===== src/rtl/pwm_capture.sv =====
// pwm_capture: measures the period, high time, frequency and duty cycle of an external PWM input.
// A capture FSM times the edges. A compute FSM turns each snapshot into results using one shared divider.
module pwm_capture #(
   parameter logic [31:0] CLK_HZ  = 32'd50_000_000,
   parameter logic [23:0] TIMEOUT = 24'd10_000_000
) (
   input  logic        clk,
   input  logic        rst_n,
   input  logic        pwm_in,
   output logic [23:0] period_cyc,
   output logic [23:0] high_cyc,
   output logic [23:0] freq_hz,
   output logic [6:0]  duty_pct,
   output logic        meas_done,
   output logic        sig_valid,
   output logic        overrun
);

   typedef enum logic [1:0] {S_IDLE, S_HIGH, S_LOW} cap_state_t;
   typedef enum logic [2:0] {C_IDLE, C_LOAD, C_FREQ, C_DUTY, C_WRITE} cmp_state_t;

   // sync[1:0] is the two-flop synchronizer and sync[2] is the history flop.
   // Rising and falling edges therefore have the same latency.
   logic [2:0] sync;
   logic       rise;
   logic       fall;

   // NOTE: sequential state always uses non-blocking assignments, so every flop samples pre-edge values.
   always_ff @(posedge clk or negedge rst_n) begin
      if (!rst_n) sync <= '0;
      else        sync <= {sync[1:0], pwm_in};
   end

   assign rise = sync[1] & ~sync[2];
   assign fall = ~sync[1] & sync[2];

   cap_state_t  cap_state;
   logic [23:0] per_cnt;
   logic [23:0] high_cnt;
   logic        timeout;
   logic        snap;

   assign timeout = (cap_state != S_IDLE) && (per_cnt == TIMEOUT);
   assign snap    = (cap_state == S_LOW) && !timeout && rise;

   always_ff @(posedge clk or negedge rst_n) begin
      if (!rst_n) begin
         cap_state <= S_IDLE;
         per_cnt   <= '0;
         high_cnt  <= '0;
      end else if (timeout) begin
         cap_state <= S_IDLE;
      end else begin
         case (cap_state)
            S_IDLE: if (rise) begin
               cap_state <= S_HIGH;
               per_cnt   <= 24'd1;
               high_cnt  <= 24'd1;
            end
            S_HIGH: begin
               per_cnt <= per_cnt + 24'd1;
               if (fall) cap_state <= S_LOW;
               else      high_cnt  <= high_cnt + 24'd1;
            end
            S_LOW: if (rise) begin
               cap_state <= S_HIGH;
               per_cnt   <= 24'd1;
               high_cnt  <= 24'd1;
            end else begin
               per_cnt <= per_cnt + 24'd1;
            end
            default: cap_state <= S_IDLE;
         endcase
      end
   end

   // Restoring divider: dq shifts the dividend out at the top and the quotient in at the bottom.
   cmp_state_t  cmp_state;
   logic [31:0] dq;
   logic [23:0] rem;
   logic [23:0] divisor;
   logic [23:0] snap_high;
   logic [23:0] freq_q;
   logic [4:0]  bit_cnt;
   logic [24:0] rem_sh;
   logic [24:0] diff;
   logic        q_bit;
   logic [23:0] rem_next;
   logic [31:0] q_next;
   logic [31:0] duty_dividend;

   // NOTE: every always_comb output is assigned on every path, so no latch is inferred.
   always_comb begin
      rem_sh   = {rem, dq[31]};
      diff     = rem_sh - {1'b0, divisor};
      q_bit    = !diff[24];
      rem_next = q_bit ? diff[23:0] : rem_sh[23:0];
      q_next   = {dq[30:0], q_bit};
   end

   assign duty_dividend = 32'(snap_high) * 32'd100;

   always_ff @(posedge clk or negedge rst_n) begin
      if (!rst_n) begin
         cmp_state  <= C_IDLE;
         dq         <= '0;
         rem        <= '0;
         divisor    <= '0;
         snap_high  <= '0;
         freq_q     <= '0;
         bit_cnt    <= '0;
         period_cyc <= '0;
         high_cyc   <= '0;
         freq_hz    <= '0;
         duty_pct   <= '0;
         meas_done  <= 1'b0;
         sig_valid  <= 1'b0;
         overrun    <= 1'b0;
      end else begin
         meas_done <= 1'b0;
         overrun   <= snap && (cmp_state != C_IDLE);
         if (timeout) begin
            cmp_state  <= C_IDLE;
            period_cyc <= '0;
            high_cyc   <= '0;
            freq_hz    <= '0;
            duty_pct   <= '0;
            sig_valid  <= 1'b0;
         end else begin
            case (cmp_state)
               C_IDLE: if (snap) begin
                  divisor   <= per_cnt;
                  snap_high <= high_cnt;
                  cmp_state <= C_LOAD;
               end
               C_LOAD: begin
                  dq        <= CLK_HZ;
                  rem       <= '0;
                  bit_cnt   <= '0;
                  cmp_state <= C_FREQ;
               end
               C_FREQ: begin
                  dq      <= q_next;
                  rem     <= rem_next;
                  bit_cnt <= bit_cnt + 5'd1;
                  if (bit_cnt == 5'd31) begin
                     freq_q    <= q_next[23:0];
                     dq        <= duty_dividend;
                     rem       <= '0;
                     cmp_state <= C_DUTY;
                  end
               end
               C_DUTY: begin
                  dq      <= q_next;
                  rem     <= rem_next;
                  bit_cnt <= bit_cnt + 5'd1;
                  // Results are loaded on entry to C_WRITE, so they are visible in the same cycle as meas_done.
                  if (bit_cnt == 5'd31) begin
                     period_cyc <= divisor;
                     high_cyc   <= snap_high;
                     freq_hz    <= freq_q;
                     duty_pct   <= q_next[6:0];
                     meas_done  <= 1'b1;
                     sig_valid  <= 1'b1;
                     cmp_state  <= C_WRITE;
                  end
               end
               C_WRITE: cmp_state <= C_IDLE;
               default: cmp_state <= C_IDLE;
            endcase
         end
      end
   end

endmodule


===== config.mk =====
export PLATFORM = asap7
export DESIGN_NAME = pwm_capture
export DESIGN_NICKNAME = d
export VERILOG_FILES = /design/src/rtl/pwm_capture.sv
export SDC_FILE = /design/constraint.sdc
export NUM_CORES = 1
export LEC_CHECK = 0
export BUFFER_PORTS_ARGS = -buffer_cell BUFx2_ASAP7_75t_R
export CAP_MARGIN = 40
export CORE_MARGIN = 1.5
export CORE_UTILIZATION = 38
export CORNER = TC
export CTS_BUF_LIST = BUFx16f_ASAP7_75t_R
export CTS_CLUSTER_DIAMETER = 8
export CTS_CLUSTER_SIZE = 24
export DETAILED_ROUTE_END_ITERATION = 10
export SLEW_MARGIN = 0
export SYNTH_ARGS = -nofsm -noshare
export SYNTH_HDL_FRONTEND = slang
export SYNTH_SLANG_ARGS = --single-unit

===== constraint.sdc =====
# times in ps, capacitances in fF
create_clock -name clk -period 500 [get_ports clk]
set_clock_uncertainty 5 [all_clocks]
set_input_delay 100 -clock clk [delete_from_list [all_inputs] [get_ports clk]]
set_output_delay 100 -clock clk [all_outputs]
set_load 0.5 [all_outputs]

## Word level (Yosys, flattened, before mapping)

Index checks and enable logic that the tools add are counted.

| word-level totals | value |
|---|---|
| flip-flop bits (word level) | 271 |
| word-level logic and storage cells | 108 |
| output and inout port bits | 82 |
| input bits | 3 |

| operators by class | value |
|---|---|
| multiply operators | 1 |
| equality and inequality tests | 15 |
| bitwise gates (word level) | 5 |
| mux-type cells | 38 |
| add/sub/neg operators | 4 |
| reduce and logical (&&, ||, !) cells | 27 |

Operators with widths:

| operator | count |
|---|---|
| 2-to-1 mux 24 bit | 14 |
| case mux 24 bit (3 select lines) | 2 |
| case mux 32 bit (3 select lines) | 1 |
| adder 24 x 1 -> 24 bit, second input constant | 2 |
| case mux 24 bit (2 select lines) | 1 |
| 2-to-1 mux 32 bit | 1 |
| multiplier 24 x 5 -> 29 bit, second input constant | 1 |
| subtractor 25 x 24 -> 25 bit | 1 |
| == test 24 bit, second input constant | 1 |
| 2-to-1 mux 7 bit | 3 |
| 2-to-1 mux 3 bit | 4 |
| != test 3 bit, second input constant | 4 |
| case mux 3 bit (4 select lines) | 1 |
| AND reduction 3 bit | 4 |
| case mux 5 bit (2 select lines) | 1 |
| nonzero test 2 bit | 5 |
| nonzero test 3 bit | 3 |
| AND reduction 2 bit | 4 |
| == test 3 x 2 -> 1 bit, second input constant | 2 |
| 2-to-1 mux 1 bit | 6 |
| 2-to-1 mux 2 bit | 3 |
| adder 5 x 1 -> 5 bit, second input constant | 1 |
| == test 5 bit, second input constant | 1 |
| logical AND 1 bit | 4 |
| other kinds (14) | 20 |

## Depth between registers and ports, before layout

Gate-level depths: netlist (run 1).

| logic depth | value |
|---|---|
| word-level depth | 8 |
| depth in mapped cells | 18 |

## Least setup slack after synthesis (run 1)

No wires, ideal clock.

| timing path | value |
|---|---|
| kind | register to register |
| from | reg per_cnt[1] |
| to | reg high_cnt[22] |
| arrival | 536.3 ps |
| cell stages (with the launch flop) | 14 |
| path buffers | 1 |
| setup slack | -60.0 ps |
| data required time | 476.2 ps |
| cell sequence | DFFASRHQNx1 > AND4x1 > AND5x1 > AND5x2 > AO211x2 > OR3x1 > OR4x1 > OR5x1 > BUFx3 > OR4x1 > OR3x1 > OR2x2 > XOR2x2 > AND2x2 |

| between the ends | value |
|---|---|
| word-level cells in the longest chain between the ends | 4 |

RTL lines:

| what | RTL line | text |
|---|---|---|
| start: declaration | 38 | `logic [23:0] per_cnt;` |
| start signal: assignment | 61 | `per_cnt <= per_cnt + 24'd1;` |
| start signal: assignment | 70 | `per_cnt <= per_cnt + 24'd1;` |
| == test 24 bit | 43 | `assign timeout = (cap_state != S_IDLE) && (per_cnt == TIMEOUT);` |
| logical AND 1 bit | 43 |  |
| inverter 1 bit (no source line) | -- |  |
| AND reduction 4 bit (no source line) | -- |  |
| end signal: assignment | 63 | `else high_cnt <= high_cnt + 24'd1;` |
| end: declaration | 39 | `logic [23:0] high_cnt;` |

No other way between the ends.
A chain may end at the register's enable or synchronous reset.

## Final worst setup path (run 1)

| timing path | value |
|---|---|
| from | reg dq[31] |
| to | reg rem[1] |

| between the ends | value |
|---|---|
| word-level cells in the longest chain between the ends | 4 |

RTL lines:

| what | RTL line | text |
|---|---|---|
| start: declaration | 79 | `logic [31:0] dq;` |
| start signal: assignment | 143 | `dq <= q_next;` |
| start signal: assignment | 148 | `dq <= duty_dividend;` |
| start signal: assignment | 154 | `dq <= q_next;` |
| subtractor 25 x 24 -> 25 bit (*) | 95 | `diff = rem_sh - {1'b0, divisor};` |
| 2-to-1 mux 24 bit (*) | 97 | `rem_next = q_bit ? diff[23:0] : rem_sh[23:0];` |
| 2-to-1 mux 24 bit | 146 | `if (bit_cnt == 5'd31) begin` |
| case mux 24 bit (3 select lines) (*) | 130 | `case (cmp_state)` |
| end signal: assignment | 144 | `rem <= rem_next;` |
| end signal: assignment | 155 | `rem <= rem_next;` |
| end: declaration | 80 | `logic [23:0] rem;` |

Mark *: on every way between the ends. The rest lies on a longest branch, timed or not.

==> impl_metrics.ini, run 1 <==
[placement]
gp_congestion = 0.570
dp_cells = 2451
io_buffers = 84
dp.final_hpwl_microns = 3900

[floorplan]
core-area_sq_um = 663
start_util = 0.384
io_pins = 85
rows = 95
die-width_microns = 28.9
die_area_sq_um = 836
dieHeight_microns = 28.9

[sta]
worst_pin_slew_ps = 196
rsz0062_at_grt = true
setup_slack_ps = -40.6
worst_hold_slack_ps = 17.6
period_minus_slack_ps = 541
finalSetupViolCount = 26
relSlewSlack = 0.386
max_freq_mhz = 1850
fin_crit_sh = 1.08
hold_viol_final = 0
finalMaxSlewViolations = 0

[global_route]
globalRouteOverflowTotal = 0
grt_pass1_wl_microns = 8550
grt_max_degree = 83
grt_pass1_vias = 16500
grt_usage = 0.0765

[hold_path]
holdPathStages = 1
hp-class = input port to flip-flop
hp-start = pwm_in

[clocking]
clk_pin_slew_ps = 16
holdBufCountCts = 0
h-tree-depth = 1
cts_made_buffers = 27
clk_latency_ps = 81
cts_tree = built
clockBufferDepth = 3
cts_root_buf = BUFx16f
cts_sinks = 271

[final_layout]
antenna_cells = 0
drive_gt1_frac = 0.365
syn2layout_area_growth_pct = 19.3
design.final.nets = 2271
n_fill_cell = 3377
ff_latch_area_sq_um = 103
multi_input_area_sq_um = 136
final_cells = 2523

[status]
status = finished, violations left
violations = setup timing

[synth]
avgSynthCellArea_sq_um = 0.139
async_flop_share = 1.00
synth_common_cells = 271 x DFFASRHQNx1, 241 x NAND2x1, 232 x INVx1
synth_area_leaders = DFFASRHQNx1 40%, NAND2x1 8.3%, XNOR2x2 5.6%
netlist_area_sq_um = 255
synth_top_area_frac = 0.403
postSynthCellCount = 1838
synth.most_common_cell = DFFASRHQNx1
seq_area_frac_synth = 0.403
ys_types = 41
synth.yosys.warnings = 1
synth_ff_type = DFFASRHQNx1
yosys.area.top_type = DFFASRHQNx1
ys_seq_elements = 271

[routing]
drt_pass1_iterations = 4
wirelength_microns = 5410
viasPerCell = 7.17
remaining_drc_errors = 0
vias = 18100
drt_iter0_markers = 407
wire_per_inst_microns = 2.15
final_antenna_net_count = 0

[worst_setup_path]
required_ps = 547
cp-start-kind = flip-flop
cp-startpoint = dq[31]
worstPathArrival_ps = 587
reg2regPathDepth = 17
cp_max_fo = 6
crit_type = flip-flop to flip-flop
r2r-start = dq[31]
setup.worst_path.end_class = flip-flop

[flow_run]
drv.max_cap_violation_count = 0

[pwr]
p_total_uw = 3760
p_per_area_nw_per_um2 = 12400
irDropWorstVdd_v = 0.00455
power.leakage_uw = 0.241
## final timing paths
kind	end	slack, ps
max	rem[1]	-41
min reg2reg	sync[1]	43
max in group asynchronous	high_cnt[5]	321
min in group asynchronous	period_cyc[10]	21
max reg2reg	rem[1]	-41
min	sync[0]	18
## state kept, by name, indices dropped and copies added, names as in the netlist, 2 cells and up
register / count
cmp_state: 3
snap_high: 24
sync: 3
cap_state: 2
freq_q: 24
divisor: 24
duty_pct: 7
per_cnt: 24
period_cyc: 24
rem: 24
bit_cnt: 5
high_cnt: 24
high_cyc: 24
freq_hz: 24
dq: 32
## layer usage
layer | vias to the layer above | share of wire | routed length, microns | global-route usage
M7 | - | 0 | 0 | 0
M6 | 0 | 0 | 0 | 0
M5 | 0 | 0.018 | 95 | 0.0113
M4 | 88 | 0.074 | 398 | 0.0122
M3 | 778 | 0.49 | 2650 | 0.157
M2 | 10400 | 0.42 | 2270 | 0.192
M1 | 6802 | - | - | -
## placed cells by master (no fill, tap or decap), types with 34 or more instances in the layout
cell / count
INVx1: 222
TIEHIx1: 271
BUFx3: 113
OR3x1: 83
AOI21x1: 34
BUFx2: 83
XNOR2x2: 89
AND2x2: 63
OA211x2: 105
AO21x1: 81
OR2x2: 45
OA21x2: 136
AND3x1: 57
DFFASRHQNx1: 271
NAND2x1: 239
## layout make-up
| type | count | share of cell area |
|---|---|---|
| Clock buffer | 27 | 0.0285 |
| Clock inverter | 23 | 0.0232 |
| Inverter | 232 | 0.0340 |
| Multi-Input combinational cell | 1237 | 0.447 |
| Sequential cell | 271 | 0.338 |
| Tap cell | 238 | 0.0228 |
| Tie cell | 271 | 0.0390 |
| Timing Repair Buffer | 224 | 0.0683 |
## power breakdown
part | internal (uW) | switching, uW
clock network | 430 | 385
registers | 859 | 202
logic | 1060 | 826
total | 2350 | 1410
## per-stage QoR
stage          TNS, ps  area [sq um]  worst slack [ps]   util
5_1_grt          -1405           304             -65.2  0.458
3_5_place_dp      -654           285             -37.2  0.430
2_1_floorplan     -627           268             -45.5      -
3_3_place_gp      -517           285             -31.6  0.430
6_report          -734           304             -40.6  0.458
4_1_cts           -657           302             -37.7  0.455
## timing repair
item,CTS,global route
resized for setup,9,11
cloned,1,0
endpoints found under the hold margin,0,0
setup buffers,9,10
pin swaps,8,9
endpoints found under the setup margin,29,33
## cells by family (layout without fill, tap and decap cells)
group	count (synthesis)	in the layout	synth area share
AO/OA/AOI/OAI	489	489	0.222
XOR/XNOR	122	122	0.0767
adder cells (fa/ha/maj)	36	36	0.0197
buffers and inverters	329	506	0.0679
flip-flops	271	271	0.403
other	1	271	0.000171
AND/OR/NAND/NOR	590	590	0.211
## critical path, stage by stage (launching register included)
cell	delay, ps
DFFASRHQNx1	63
NAND2x1	23
FAx1	25
FAx1	33
INVx1	20
FAx1	33
AOI21x1	20
OA211x2	37
OR4x1	43
NAND2x1	19
OA211x2	29
AOI211x1	12
XNOR2x2	37
BUFx3	30
BUFx3	24
AND2x4	18
AO21x1	24
OAI22x1	15
Note: power is estimated with default switching activity, not from simulation.
==> run 2, diff against run 1 <==
PLACE_DENSITY_LB_ADDON = 0.05   (was not set)
==> impl_metrics.ini, run 2 (synthesized netlist as in run 1, its figures left out) <==
[status]
status = finished, violations left
violations = setup timing

[worst_setup_path]
crit_slowest_cell = DFFASRHQNx1
cp-start-kind = flip-flop
worst_path_dominant_cell_family = simple AND/OR/NAND/NOR gates
worstPathArrival_ps = 589
rrSetupSlack_ps = -36
setup.worst_path.end_class = flip-flop
cp_max_fo = 7
required_ps = 553
path_cells = NAND2x1, FAx1, FAx1, INVx1, FAx1, AOI21x1, OA211x2, OR4x1, NAND2x1, OA211x2, AOI211x1, XNOR2x2, BUFx6f, AND2x4, XNOR2x2, AND3x1, AO21x1
cpMostUsedCell = FAx1
r2r-start = dq[31]
reg2regPathDepth = 17
r2r_end = rem[7]
max_stage_delay_ps = 63
crit_type = flip-flop to flip-flop
crit_buf_inv = 2

[hold_path]
hp-class = input port to flip-flop
holdPathStages = 1
hold_path_end = sync[0]
hp-start = pwm_in

[sta]
relSlewSlack = 0.371
finalMaxSlewViolations = 0
worst_hold_slack_ps = 13.6
setup_slack_ps = -35.8
hold_viol_final = 0
finalSetupViolCount = 26
period_minus_slack_ps = 536
fin_crit_sh = 1.07
rsz0062_at_grt = true
max_freq_mhz = 1870
worst_pin_slew_ps = 201

[routing]
viasPerCell = 7.15
remaining_drc_errors = 0
wirelength_microns = 5690
vias = 18100
wire_per_inst_microns = 2.24
drt_pass1_iterations = 4
final_antenna_net_count = 0
drt_iter0_markers = 429

[final_layout]
fin_area_sq_um = 302
top_register = dq
design.final.nets = 2286
antenna_cells = 0
n_fill_cell = 3537
mostFrequentLayoutCells = 271 x DFFASRHQNx1, 271 x TIEHIx1, 239 x NAND2x1, 225 x INVx1, 136 x OA21x2
largest_register_ff_count = 32
drive_gt1_frac = 0.368
syn2layout_area_growth_pct = 18.5

[pwr]
power.leakage_uw = 0.241
irDropWorstVdd_v = 0.00509
p_per_area_nw_per_um2 = 12300

[flow_run]
drv.max_cap_violation_count = 0

[clocking]
cts_tree = built
cts_made_buffers = 29
holdBufCountCts = 0
h-tree-depth = 1
cts_sinks = 271
clk_pin_slew_ps = 13
cts_root_buf = BUFx16f
clk_latency_ps = 83
clockBufferDepth = 3

[floorplan]
start_util = 0.384
dieHeight_microns = 28.9
rows = 95
die_area_sq_um = 836
die-width_microns = 28.9
io_pins = 85
core-area_sq_um = 663

[global_route]
grt_max_degree = 83
globalRouteOverflowTotal = 0
grt_usage = 0.0804
grt_pass1_vias = 16000
grt_pass1_wl_microns = 8840

[placement]
gp_congestion = 0.563
dp.final_hpwl_microns = 4130
dpl_cell_area_sq_um = 286
io_buffers = 84
run 2: cell count changes in the layout (fill, tap and decap cells not counted), moves of 2 or more:
cell	before	now
BUFx3	113	131
INVx6	0	2
INVx1	222	225
BUFx16f	28	30
BUFx24	2	0
CKINVDCx11	3	0
CKINVDCx16	3	1
INVx3	0	4
BUFx4f	3	0
CKINVDCx8	5	3
CKINVDCx14	2	0
run 2: per-layer routing:
metal	vias to the layer above	share of wire	routed length [microns]	track usage
M1	6832	-	-	-
M2	10500	0.47	2670	0.221
M3	729	0.45	2570	0.151
M4	89	0.062	353	0.0118
M5	0	0.017	94	0.0107
M6	0	0	0	0
M7	-	0	0	0
run 2: worst max path at each step:
stage / from / end / slack, ps / cells after the start
after floorplan: per_cnt[1] / high_cnt[22] / -45 / 13
final: dq[31] / rem[7] / -36 / 17
after global routing: dq[31] / rem[0] / -52 / 17
after detailed placement: dq[31] / rem[14] / -36 / 17
after global placement: dq[31] / rem[17] / -32 / 17
after CTS: dq[31] / rem[7] / -35 / 17
run 2: repair_timing:
action | CTS | global route
gates resized for setup | 10 | 11
cloned | 0 | 1
endpoints found under the setup margin | 27 | 31
setup buffers | 9 | 18
hold endpoints to repair | 0 | 0
pin swaps | 9 | 16
run 2: worst reg2reg max path: stages (launching register included):
cell and delay (ps):
DFFASRHQNx1 63, NAND2x1 23, FAx1 27, FAx1 34
INVx1 19, FAx1 34, AOI21x1 19, OA211x2 38
OR4x1 44, NAND2x1 20, OA211x2 30, AOI211x1 11
XNOR2x2 34, BUFx6f 23, AND2x4 23, XNOR2x2 27
AND3x1 24, AO21x1 16
run 2: layout make-up:
type                    count  area [sq um]  area share
multi-input cells        1237           136       0.450
flip-flops and latches    271           103       0.340
repair buffers            237          21.1      0.0699
tie cells                 271          11.9      0.0392
inverters                 232          10.3      0.0342
clock buffers              29          9.30      0.0308
well taps                 238          6.94      0.0230
clock inverters            23          4.02      0.0133
run 2: power breakdown:
group	leakage [uW]	internal, uW	switching [uW]
logic	0.180	1060	819
registers	0.0427	861	203
clock network	0.0185	431	333
total	0.241	2360	1360
run 2: stage by stage:
stage	util	power [uW]	std cells	TNS, ps	worst slack, ps
finish	0.455	3710	2538	-706	-35.8
global route	0.455	3860	2538	-1162	-51.8
CTS	0.452	3710	2520	-598	-34.8
detailed placement	0.431	2910	2459	-603	-35.6
global placement	0.431	2890	2459	-502	-32.2
floorplan	-	2580	2108	-627	-45.5
==> run 3, diff against run 2 <==
CORE_UTILIZATION = 55   (was 38)
==> impl_metrics.ini, run 3 (synthesized netlist as in run 1, its figures left out) <==
[status]
status = finished, violations left
violations = setup timing

[clocking]
cts_made_buffers = 21
h-tree-depth = 1
holdBufCountCts = 0
clk_latency_ps = 76
clk_pin_slew_ps = 16
clockBufferDepth = 3
cts_tree = built
cts_sinks = 271
cts_root_buf = BUFx16f

[final_layout]
n_fill_cell = 2514
drive_gt1_frac = 0.365
multi_input_area_sq_um = 136
antenna_cells = 0
largest_register_ff_count = 32
ff_latch_area_sq_um = 103
top_register = dq
mostFrequentLayoutCells = 271 x DFFASRHQNx1, 271 x TIEHIx1, 239 x NAND2x1, 224 x INVx1, 136 x OA21x2
syn2layout_area_growth_pct = 16.5
design.final.nets = 2282

[placement]
dp.final_hpwl_microns = 3790
io_buffers = 84
preCtsSetupSlack_ps = -36.4
gp_congestion = 0.573

[sta]
setup_tns_ps = -635
worst_pin_slew_ps = 258
setup_slack_ps = -35.0
hold_viol_final = 0
fin_crit_sh = 1.07
max_freq_mhz = 1870
relSlewSlack = 0.193
period_minus_slack_ps = 535
finalMaxSlewViolations = 0
rsz0062_at_grt = true
finalSetupViolCount = 25

[worst_setup_path]
cp-start-kind = flip-flop
reg2regPathDepth = 18
setup.worst_path.end_class = flip-flop
required_ps = 554
rrSetupSlack_ps = -35
crit_type = flip-flop to flip-flop
r2r_end = rem[10]
cp_max_fo = 6
worstPathArrival_ps = 589
r2r-start = divisor[0]

[routing]
vias = 18100
remaining_drc_errors = 0
drt_pass1_iterations = 4
wirelength_microns = 5140
drt_iter0_markers = 501
final_antenna_net_count = 0
wire_per_inst_microns = 2.10
viasPerCell = 7.38

[hold_path]
hp-start = pwm_in
hp-class = input port to flip-flop
hold_path_end = sync[0]
holdPathStages = 1

[floorplan]
io_pins = 85
die-width_microns = 24.5
dieHeight_microns = 24.5
start_util = 0.556
core-area_sq_um = 458
die_area_sq_um = 602
rows = 79

[pwr]
p_per_area_nw_per_um2 = 12000
p_total_uw = 3550
irDropWorstVdd_v = 0.00636
power.leakage_uw = 0.236

[global_route]
grt_max_degree = 106
grt_pass1_vias = 15800
grt_pass1_wl_microns = 8090
globalRouteOverflowTotal = 0
grt_usage = 0.0990

[flow_run]
drv.max_cap_violation_count = 0
run 3: changes by cell type in the layout (fill, tap and decap cells not counted), sizes merged:
cell / change
INV: -9
BUF: -4
CKINVDC: +2
run 3: what timing repair did:
| item | in CTS | in global routing |
|---|---|---|
| gates cloned | 1 | 2 |
| endpoints found under the setup margin | 30 | 34 |
| resized for setup | 11 | 5 |
| pin swaps | 13 | 20 |
| setup buffers | 9 | 24 |
run 3: power breakdown:
group	switching [uW]	leakage, uW	internal, uW
sequential	202	0.0427	860
clock	293	0.0137	318
combinational	817	0.179	1070
total	1310	0.236	2240
run 3: final cells by class:
type,instances,share of cell area
clock buffers,21,0.0227
flip-flops and latches,271,0.346
well taps,158,0.0155
clock inverters,16,0.0128
repair buffers,241,0.0715
multi-input cells,1237,0.457
tie cells,271,0.0399
inverters,232,0.0347
run 3: worst max path at each step:
stage | startpoint | end | slack (ps)
global placement | dq[31] | rem[17] | -31
finish | divisor[0] | rem[10] | -35
floorplan | per_cnt[1] | high_cnt[22] | -45
detailed placement | dq[31] | rem[10] | -36
CTS | divisor[0] | rem[10] | -37
global route | divisor[0] | rem[10] | -62
run 3: critical path, stage by stage, from the launching register on:
cell and delay, ps:
DFFASRHQNx1 55, INVx1 14, NAND2x1 19, FAx1 27, FAx1 34, INVx1 22, FAx1 34, AOI21x1 20
OA211x2 38, OR4x1 40, NAND2x1 18, OA211x2 30, AOI211x1 12, XNOR2x2 36, BUFx6f 24, AND2x4 20
XNOR2x2 27, AND3x1 25, AO21x1 17
run 3: layer usage:
metal  wire, microns  GRT usage  vias up
M1                 -          -     6817
M2              2090      0.262    10100
M6                 0          0        0
M3              2440      0.194     1020
M4               534     0.0163       76
M7                 0          0        -
M5                74     0.0134        2
run 3: per-stage QoR:
stage,instance area (sq um),hold WS [ps],utilization,cells
6_report,297,20.0,0.648,2447
5_1_grt,297,15.2,0.648,2447
4_1_cts,295,12.3,0.643,2421
3_5_place_dp,283,43.6,0.617,2374
3_3_place_gp,283,43.8,0.617,2374
2_1_floorplan,268,41.6,-,2108
